**src/rtl/lr35902_oam_dma.sv**
```systemverilog
// OAM DMA controller: a write to I/O register 'h46 copies LEN bytes from page {src, 8'h00}
// into OAM, one byte per arbitrated read followed by a single-cycle OAM write.
module lr35902_oam_dma #(
    parameter int unsigned LEN = 160
) (
    input  logic        clk,
    input  logic        reset,
    input  logic [7:0]  din,
    input  logic [7:0]  adr,
    input  logic        read,
    input  logic        write,
    output logic [7:0]  dout,
    output logic        dma_active,
    output logic        bus_req,
    input  logic        bus_gnt,
    output logic [15:0] mem_adr,
    output logic        mem_rd,
    input  logic [7:0]  mem_rdata,
    input  logic        mem_ack,
    output logic [7:0]  oam_adr,
    output logic [7:0]  oam_wdata,
    output logic        oam_we
);

    localparam logic [7:0] RegDma = 8'h46;
    localparam logic [7:0] Last   = 8'(LEN - 1);

    typedef enum logic [1:0] {StIdle, StReq, StWr} state_t;

    state_t     state;
    logic [7:0] src;
    logic [7:0] idx;
    logic [7:0] data;
    logic [7:0] page;
    logic       dma_wr;

    assign dma_wr = write && (adr == RegDma);

    // Echo RAM pages E0..FF fold back onto the work RAM at C0..DF.
    assign page = (src < 8'hE0) ? src : (src - 8'h20);

    always_ff @(posedge clk) begin
        if (reset) begin
            state <= StIdle;
            src   <= 8'h00;
            idx   <= 8'h00;
            data  <= 8'h00;
            dout  <= 8'h00;
        end else begin
            if (read) begin
                dout <= (adr == RegDma) ? src : 8'hFF;
            end
            // A register write restarts from any state and drops any byte acked this cycle.
            if (dma_wr) begin
                src   <= din;
                idx   <= 8'h00;
                state <= StReq;
            end else begin
                case (state)
                    StReq: begin
                        if (mem_rd && mem_ack) begin
                            data  <= mem_rdata;
                            state <= StWr;
                        end
                    end
                    StWr: begin
                        if (idx == Last) begin
                            state <= StIdle;
                        end else begin
                            idx   <= idx + 8'd1;
                            state <= StReq;
                        end
                    end
                    default: state <= StIdle;
                endcase
            end
        end
    end

    assign dma_active = (state == StReq) || (state == StWr);
    assign bus_req    = dma_active;
    assign mem_rd     = (state == StReq) && bus_gnt;
    assign mem_adr    = {page, idx};
    assign oam_we     = (state == StWr);
    assign oam_adr    = idx;
    assign oam_wdata  = data;

endmodule

```
**config.mk**
```make
export PLATFORM = asap7
export DESIGN_NAME = lr35902_oam_dma
export DESIGN_NICKNAME = d
export VERILOG_FILES = /design/src/rtl/lr35902_oam_dma.sv
export SDC_FILE = /design/constraint.sdc
export NUM_CORES = 1
export LEC_CHECK = 0
export BUFFER_PORTS_ARGS = -buffer_cell BUFx2_ASAP7_75t_R
export CAP_MARGIN = 15
export CORE_MARGIN = 2
export CORE_UTILIZATION = 40
export CORNER = BC
export CTS_CLUSTER_SIZE = 25
export DETAILED_ROUTE_END_ITERATION = 10
export PLACE_DENSITY_LB_ADDON = 0.3
export REMOVE_ABC_BUFFERS = 1
export SETUP_SLACK_MARGIN = 20.0
export SYNTH_ARGS = -nofsm -noshare
export SYNTH_HDL_FRONTEND = slang
export SYNTH_SLANG_ARGS = --single-unit
```
**constraint.sdc**
```tcl
# times in ps, capacitances in fF
create_clock -name clk -period 190 [get_ports clk]
set_input_delay 28.5 -clock clk [delete_from_list [all_inputs] [get_ports clk]]
set_output_delay 28.5 -clock clk [all_outputs]
set_load 2 [all_outputs]
```
==> flow_summary.yaml, run 1 <==
synthesis:
  netlist_instances: 179
  ys_warn_count: 1
  ys_seq_area_frac: 0.431
  avgSynthCellArea_um2: 0.129
  synth_cell_types: 23
  yosys_register_bits: 34
  async_reset_ff_frac: 0
  synth_area_um2: 23.0
  synth_ff_type: "DFFHQNx1"
critical_path:
  rr_startpoint: "oam_adr[1]"
  max_stage_delay_ps: 54
  end_kind: "primary output"
  start_kind: "register"
  arrival_ps: 137
  required_ps: 162
  critical_path_class: "register to primary output"
  rrSetupSlack_ps: 26
  crit_chain: "INVx2, AND2x4, BUFx2"
  crit_family: "flip-flops"
  cp_max_fo: 6
  critPathSlowestCell: "DFFHQNx2"
  crit_start: "state[1]"
  path_buf_inv: 2
global_routing:
  grt_pass1_wl_um: 870
  grt_max_degree: 18
  grt_pass1_vias: 1789
  grt-ovfl-total: 0
  grt_usage: 0.0498
clock_tree:
  cts_tree: "built"
  root_buffer: "BUFx2"
  clk_path_buf_depth: 2
  cts_buffers: 5
  h-tree-depth: 2
  cts_sinks: 34
  path_clk_slew_ps: 23
  cts_hold_buf: 0
  clkLatencyLatePin_ps: 38
die:
  dieArea_um2: 134
  die_y_um: 11.6
  rows: 27
  start_util: 0.421
  fp.dieW_um: 11.6
  fp.coreArea_um2: 54.7
  ioPinCount: 74
outcome:
  status: "completed"
placement:
  placed_cell_area_um2: 28.8
  io_buffers: 73
  place_congestion: 0.538
  dp_hpwl_um: 447
sta:
  rsz0062_at_grt: "true"
  slew_headroom: 0.824
  max_freq_ghz: 6.04
  min_period_ps: 166
  timing.hold.ws_ps: 5.41
  drv_slew: 0
  setup-violations-final: 0
  final_min_period_over_clock_period: 0.871
  hold_viol_final: 0
  fin_skew_ps: 2.91
  tightest_slew_ps: 56.4
  setup_tns_ps: 0
route:
  postRouteAntennaNets: 0
  drc: 0
  drtIter0Drc: 51
  drt-total-wl_um: 542
  wl_per_cell_um: 1.78
  detail_route.first_pass.iterations: 3
  num_vias: 1789
  viasPerCell: 5.87
hold_path:
  hold_start: "reset"
  hold_path_class: "primary input to register"
job:
  drv_cap: 0
finish:
  layout-drive-gt1-share: 0.494
  diodes: 0
  stdcell_area_um2: 30.2
  syn2layout_area_growth_pct: 31.0
  nNetsFinal: 280
power:
  powerDensity_nw_per_um2: 16300
  ir_drop_mv: 3.72
  leakage_nw: 19.3
==> report_power, final <==
group	switching (mW)	leakage, nW	internal, mW	total [mW]
sequential	0.00341	5.59	0.271	0.275
combinational	0.0175	13.1	0.0196	0.0371
clock	0.0909	0.576	0.0901	0.181
==> metrics by stage <==
step                      std cells   util  setup WS (ps)  total power [mW]
after CTS                       302  0.545           11.4             0.496
after global placement          292  0.527           2.25             0.323
final                           305  0.551           24.5             0.493
after floorplan                 157      -          -41.0             0.298
after global routing            305  0.551           18.3             0.506
after detailed placement        292  0.527          0.568             0.323
==> cell usage in the layout, fill, tap and decap left out <==
master and count:
AND2x2 2, AND2x4 1, AND3x1 6, AND4x1 1, AND4x2 1, AO21x1 9, AOI211x1 1, AOI21x1 3
AOI221x1 8, BUFx12 1, BUFx2 77, BUFx3 14, BUFx4f 1, BUFx6f 1, DFFHQNx1 33, DFFHQNx2 1
INVx1 37, INVx2 1, NAND2x1 14, NAND3x1 1, NOR2x1 2, OA211x2 19, OA21x2 3, OAI21x1 2
OR3x1 3, OR4x1 5, OR5x1 2, XNOR2x2 1, XOR2x2 1
==> path summary, 6_finish.rpt <==
kind                                    to  cells past startpoint
worst max-delay path                oam_we                      3
worst max register to register  oam_adr[6]                      4
worst min-delay path              state[0]                      2
worst min register to register     dout[5]                      1
==> worst reg2reg max path: cells and delay by family (launching register included) <==
family | cells | stage delay [ps]
simple gates | 3 | 89
xor+xnor | 1 | 24
flops | 1 | 44
==> layout make-up <==
| type | instances | area (um2) |
|---|---|---|
| timing repair buffer | 86 | 6.55 |
| multi-input combinational | 85 | 9.65 |
| fill | 308 | 24.6 |
| inverter | 38 | 1.68 |
| tap | 54 | 1.57 |
| sequential | 34 | 9.93 |
| clock buffer | 8 | 0.787 |
==> registers in the layout, summed over array words and instances (netlist names) <==
name       count
dout           8
oam_adr        8
oam_wdata      8
src            8
state          2
==> cells in the mapped netlist (all sizes together), types with 3 or more instances <==
library cell,instances,share of area
INV,38,0.072
DFFHQN,34,0.43
BUF,22,0.081
OA211,19,0.096
NAND2,14,0.053
AO21,9,0.034
AOI221,8,0.071
AND3,6,0.023
OR4,5,0.022
AND2,3,0.011
AOI21,3,0.015
OA21,3,0.013
OR3,3,0.011
==> cells by family (layout without fill, tap and decap cells) <==
kind of cell / count (synthesis) / after routing / synth area share
simple gates: 38 / 38 / 0.155
flops: 34 / 34 / 0.431
buf+inv: 60 / 132 / 0.153
xor+xnor: 2 / 2 / 0.0139
compound gates: 45 / 45 / 0.248
==> repair_timing <==
| action | 4_1_cts | 5_1_grt |
|---|---|---|
| cloned | 0 | 0 |
| resized for setup | 2 | 4 |
| hold endpoints to repair | 0 | 0 |
| setup endpoints to repair | 12 | 4 |
| pin swaps | 0 | 3 |
| setup buffers | 2 | 3 |
==> layer usage <==
metal  GRT usage  vias up  wire length, um
M5        0.0352        0               63
M6             0        0                0
M7             0        -                0
M1             -      729                -
M3        0.0856       95              226
M4        0.0310       48               53
M2        0.0962      917              198
Power figures use the tool's default switching activity.
==> inputs of run 2 (changes only) <==
--- a/config.mk
+++ b/config.mk
@@ -5,6 +5,7 @@
 export SDC_FILE = /design/constraint.sdc
 export NUM_CORES = 1
 export LEC_CHECK = 0
+export ABC_AREA = 1
 export BUFFER_PORTS_ARGS = -buffer_cell BUFx2_ASAP7_75t_R
 export CAP_MARGIN = 15
 export CORE_MARGIN = 2
@@ -13,6 +14,7 @@
 export CTS_CLUSTER_SIZE = 25
 export DETAILED_ROUTE_END_ITERATION = 10
 export PLACE_DENSITY_LB_ADDON = 0.3
+export RECOVER_POWER = 50
 export REMOVE_ABC_BUFFERS = 1
 export SETUP_SLACK_MARGIN = 20.0
 export SYNTH_ARGS = -nofsm -noshare
==> run 2 against run 1 <==
- count of clock-buffer cells in the layout fell by 3
- routed wire length rose by 7.6%
- combinational power rose by 42%
- non-clock buffer count fell by 1
- synthesized cell count rose by 28%
- total power fell by 2.9%
- global-route usage fell by 0.33 points
- design area rose by 17%
- critical path type unchanged
- largest cell class is now multi-input gates
- largest power group unchanged
==> flow_summary.yaml, run 2 <==
global_routing:
  grt_pass1_vias: 2009
  grt-ovfl-total: 0
  grt_max_degree: 27
  grt_usage: 0.0465
  grt_pass1_wl_um: 930
placement:
  dp_hpwl_um: 484
  place_congestion: 0.514
  io_buffers: 73
die:
  fp.dieW_um: 12.4
  ioPinCount: 74
  rows: 30
  fp.coreArea_um2: 67.4
  die_y_um: 12.4
  start_util: 0.421
  dieArea_um2: 154
finish:
  diodes: 0
  layout-drive-gt1-share: 0.411
  final_cell_mix: "78 x BUFx2, 38 x NAND2x1, 37 x INVx1"
  layout_commonest_cell: "BUFx2"
  nNetsFinal: 328
  syn2layout_area_growth_pct: 24.2
hold_path:
  hold_path_class: "primary input to register"
  min_to: "oam_wdata[6]"
  hold_start: "mem_rdata[6]"
  worstHoldPathCells: 3
power:
  power_switching_mw: 0.137
  power_mw: 0.479
  clockPowerShare: 0.316
  pwr-share-comb: 0.110
  p_int_mw: 0.342
  p_sw_frac: 0.286
  seqPwrFrac: 0.574
  leakage_nw: 21.9
  powerDensity_nw_per_um2: 13600
  ir_drop_mv: 4.95
sta:
  hold_viol_final: 0
  setup_tns_ps: 0
  max_freq_ghz: 5.79
  rsz0062_at_grt: "true"
  fin_skew_ps: 3.74
  min_period_ps: 173
  setup-violations-final: 0
  tightest_slew_ps: 79.6
  slew_headroom: 0.751
  final_min_period_over_clock_period: 0.909
  drv_slew: 0
synthesis:
  synth_most_common_cell: "NAND2x1"
  async_reset_ff_frac: 0
  ys_warn_count: 1
  ys_seq_area_frac: 0.350
  synth_top_cell_area_share: 0.350
  yosys_register_bits: 34
  synth_common_cells: "39 x NAND2x1, 35 x INVx1, 34 x DFFHQNx1, 26 x AOI21x1, 21 x BUFx2"
  avgSynthCellArea_um2: 0.124
  netlist_instances: 229
  synth_cell_types: 24
  synthTopCellsByArea: "DFFHQNx1 35%, NAND2x1 12%, AOI21x1 11%, AOI221x1 5.8%, BUFx2 5.4%"
  synth_top_area_cell: "DFFHQNx1"
  synth_area_um2: 28.3
  synth_ff_type: "DFFHQNx1"
route:
  drtIter0Drc: 14
  postRouteAntennaNets: 0
  drc: 0
  detail_route.first_pass.iterations: 2
  wl_per_cell_um: 1.62
  drt-total-wl_um: 583
  viasPerCell: 5.42
  num_vias: 1947
critical_path:
  rr_endpoint: "oam_adr[1]"
  rrSetupSlack_ps: 27
  crit_family: "flip-flops"
  reg2regPathDepth: 6
  cp_max_fo: 3
  critical_path_class: "register to primary output"
  arrival_ps: 144
  path_buf_inv: 3
  end_kind: "primary output"
  crit_chain: "BUFx3, NAND2x2, INVx3, OR2x2, BUFx3"
  required_ps: 162
  max_stage_delay_ps: 41
  rr_startpoint: "oam_adr[0]"
  start_kind: "register"
  crit_top_cell: "BUFx3"
  critPathSlowestCell: "DFFHQNx1"
clock_tree:
  cts_tree: "built"
  root_buffer: "BUFx2"
  cts_hold_buf: 0
  h-tree-depth: 2
  clk_path_buf_depth: 2
  path_clk_slew_ps: 29
  cts_sinks: 34
  cts_buffers: 5
  clkLatencyLatePin_ps: 39
outcome:
  status: "completed"
job:
  drv_cap: 0
-- run 2: cell types whose count changed after synthesis, sizes merged, moves of 5 or more --
cell	delta
AND2	+9
NOR2	+16
OR4	-5
AO21	-8
AOI21	+23
NAND2	+29
OAI21	+8
AND3	-5
OA211	-19
-- run 2: worst reg2reg max path, stage by stage (launching register included) --
cell      delay [ps]
DFFHQNx1          54
NOR2x2            23
NAND2x2           17
NOR2x2            15
AOI21x1           22
NAND2x1           11
AOI21x1           10
-- run 2: worst max path at each step --
stage                from           end  slack [ps]  cells past startpoint
2_1_floorplan    state[1]  oam_wdata[0]           8                      6
3_3_place_gp   oam_adr[0]    oam_adr[6]          33                      7
3_5_place_dp   oam_adr[0]    oam_adr[6]          30                      7
4_1_cts          state[0]       bus_req          17                      5
5_1_grt          state[0]    dma_active          11                      5
6_report         state[0]       bus_req          17                      5
-- run 2: cells by family after synthesis --
kind of cell,after synthesis,synth area share
xor+xnor,3,0.0170
buf+inv,63,0.127
flops,34,0.350
compound gates,47,0.216
simple gates,82,0.290
-- run 2: power groups by stage --
| stage | combinational, mW | sequential [mW] | clock (mW) |
|---|---|---|---|
| 2_1_floorplan | 0.0229 | 0.285 | 0 |
| 3_3_place_gp | 0.0538 | 0.285 | 0 |
| 3_5_place_dp | 0.0542 | 0.285 | 0 |
| 4_1_cts | 0.0543 | 0.275 | 0.154 |
| 5_1_grt | 0.0558 | 0.275 | 0.161 |
| 6_report | 0.0528 | 0.275 | 0.151 |
-- run 2: layout make-up --
class                      instances  area [um2]
multi-input combinational        132        14.8
clock buffer                       5       0.365
sequential                        34        9.91
tap                               60        1.75
clock inverter                     3       0.248
fill                             396        32.1
inverter                          40        1.81
timing repair buffer              85        6.37
-- run 2: layer usage --
layer	part of all wire	wire [um]	vias up	global-route usage
M7	0	0	-	0
M6	0	0	0	0
M5	0.081	47	0	0.0225
M4	0.091	53	43	0.0238
M3	0.46	266	92	0.0921
M2	0.37	216	979	0.0894
M1	-	-	833	-
-- run 2: per-stage QoR --
step	setup slack, ps	util	std cells	hold slack [ps]	instance area [um2]
floorplan	7.75	-	206	23.2	26.6
global placement	32.6	0.506	344	41.1	34.1
detailed placement	29.8	0.506	344	40.5	34.1
CTS	17.1	0.523	356	1.45	35.2
global route	11.4	0.523	359	0.479	35.2
finish	17.3	0.523	359	1.28	35.2
-- run 2: repair_timing --
| item | in CTS | in global routing |
|---|---|---|
| pin swaps | 1 | 0 |
| setup buffers | 4 | 3 |
| endpoints found under the setup margin | 4 | 3 |
| gates resized for setup | 5 | 0 |
==> inputs of run 3 (changes only) <==
==> constraint.sdc (replaced) <==
# times in ps, capacitances in fF
create_clock -name clk -period 179 [get_ports clk]
set_input_delay 26.85 -clock clk [delete_from_list [all_inputs] [get_ports clk]]
set_output_delay 26.85 -clock clk [all_outputs]
set_load 2 [all_outputs]
==> run 3 against run 2 <==
- count of clock-buffer cells in the layout increased by 1
- critical path depth decreased by 1
- sequential cell count unchanged
- non-clock buffer count increased by 6
- routed wire length increased by 0.51%
- sequential share of layout area decreased by 0.28 points
- critical endpoint is now dma_active
==> flow_summary.yaml, run 3 (synthesized netlist as in run 2, its figures left out) <==
clock_tree:
  cts_sinks: 34
  cts_tree: "built"
  path_clk_slew_ps: 22
  cts_buffers: 5
  clk_path_buf_depth: 2
  root_buffer: "BUFx2"
  h-tree-depth: 2
  clkLatencyLatePin_ps: 37
route:
  viasPerCell: 5.35
  wl_per_cell_um: 1.61
  drtIter0Drc: 49
  num_vias: 1943
  drc: 0
  detail_route.first_pass.iterations: 4
  drt-total-wl_um: 586
  postRouteAntennaNets: 0
die:
  fp.dieW_um: 12.4
  ioPinCount: 74
  fp.coreArea_um2: 67.4
  start_util: 0.421
  die_y_um: 12.4
  rows: 30
  dieArea_um2: 154
critical_path:
  rr_startpoint: "oam_adr[0]"
  arrival_ps: 138
  critical_path_class: "register to primary output"
  rr_endpoint: "oam_adr[1]"
  start_kind: "register"
  reg2regPathDepth: 6
  required_ps: 152
  cp_max_fo: 2
  crit_start: "state[0]"
  rrSetupSlack_ps: 24
  end_kind: "primary output"
sta:
  slew_headroom: 0.728
  setup-violations-final: 0
  max_freq_ghz: 6.05
  drv_slew: 0
  final_min_period_over_clock_period: 0.923
  min_period_ps: 165
  hold_viol_final: 0
  timing.final.ws_setup_ps: 13.7
  rsz0062_at_grt: "true"
  tightest_slew_ps: 87.1
  fin_skew_ps: 2.95
finish:
  layout-drive-gt1-share: 0.426
  layout_commonest_cell: "BUFx2"
  nNetsFinal: 334
  syn2layout_area_growth_pct: 25.7
  final_util: 0.529
  stdcell_count: 363
  diodes: 0
  final_cell_mix: "79 x BUFx2, 39 x NAND2x1, 35 x INVx1"
global_routing:
  grt_pass1_vias: 2038
  grt-ovfl-total: 0
  grt_pass1_wl_um: 965
  grt_max_degree: 19
  grt_usage: 0.0488
power:
  leakage_nw: 22.6
  powerDensity_nw_per_um2: 13800
  ir_drop_mv: 4.04
placement:
  post-place-ws_ps: 19.0
  place_congestion: 0.513
  dp_hpwl_um: 493
  placed_cells: 345
  io_buffers: 73
outcome:
  status: "completed"
job:
  drv_cap: 0
hold_path:
  worstHoldPathCells: 3
  min_to: "oam_wdata[7]"
  hold_path_class: "primary input to register"
  hold_start: "mem_rdata[7]"
run 3: final cells by class:
type                       count  area (um2)
inverter                      40        1.82
multi-input combinational    132        14.7
clock buffer                   6       0.481
timing repair buffer          91        6.94
tap                           60        1.75
fill                         397        31.7
sequential                    34        9.93
run 3: critical path, stage by stage (launching register included):
cell and delay [ps]:
DFFHQNx1 44, NAND2x1 17, INVx2 7, OR2x2 17
BUFx2 15
run 3: power by group:
part	switching, mW	internal (mW)	leakage (nW)
Combinational	0.0308	0.0250	16.7
Clock	0.0914	0.0513	0.304
Sequential	0.00339	0.288	5.59
Total	0.126	0.364	22.6
run 3: layer usage:
| metal | global-route usage | routed length [um] | vias to the layer above |
|---|---|---|---|
| M1 | - | - | 843 |
| M2 | 0.0929 | 207 | 945 |
| M3 | 0.0952 | 265 | 105 |
| M4 | 0.0269 | 61 | 50 |
| M5 | 0.0244 | 51 | 0 |
| M6 | 0 | 0 | 0 |
| M7 | 0 | 0 | - |
run 3: metrics by stage:
stage	cell area, um2	hold WS [ps]	setup TNS [ps]	power, mW
final	35.6	3.09	0	0.490
after floorplan	26.6	21.6	-26.0	0.327
after global routing	35.6	1.47	0	0.506
after global placement	34.2	41.2	0	0.360
after CTS	35.2	1.67	0	0.496
after detailed placement	34.2	40.8	0	0.360
run 3: worst max-delay path by stage:
| stage | to | slack [ps] | depth (start not counted) |
|---|---|---|---|
| 4_1_cts | dma_active | 12 | 5 |
| 3_5_place_dp | oam_adr[6] | 19 | 7 |
| 3_3_place_gp | oam_adr[6] | 20 | 7 |
| 2_1_floorplan | oam_wdata[0] | -3 | 6 |
| 5_1_grt | bus_req | 7 | 4 |
| 6_report | dma_active | 14 | 4 |
run 3: repair_timing:
item                       CTS  global route
setup buffers                5             7
hold buffers                 0             0
pin swaps                    0             2
resized for setup            3             1
setup endpoints to repair    8            13
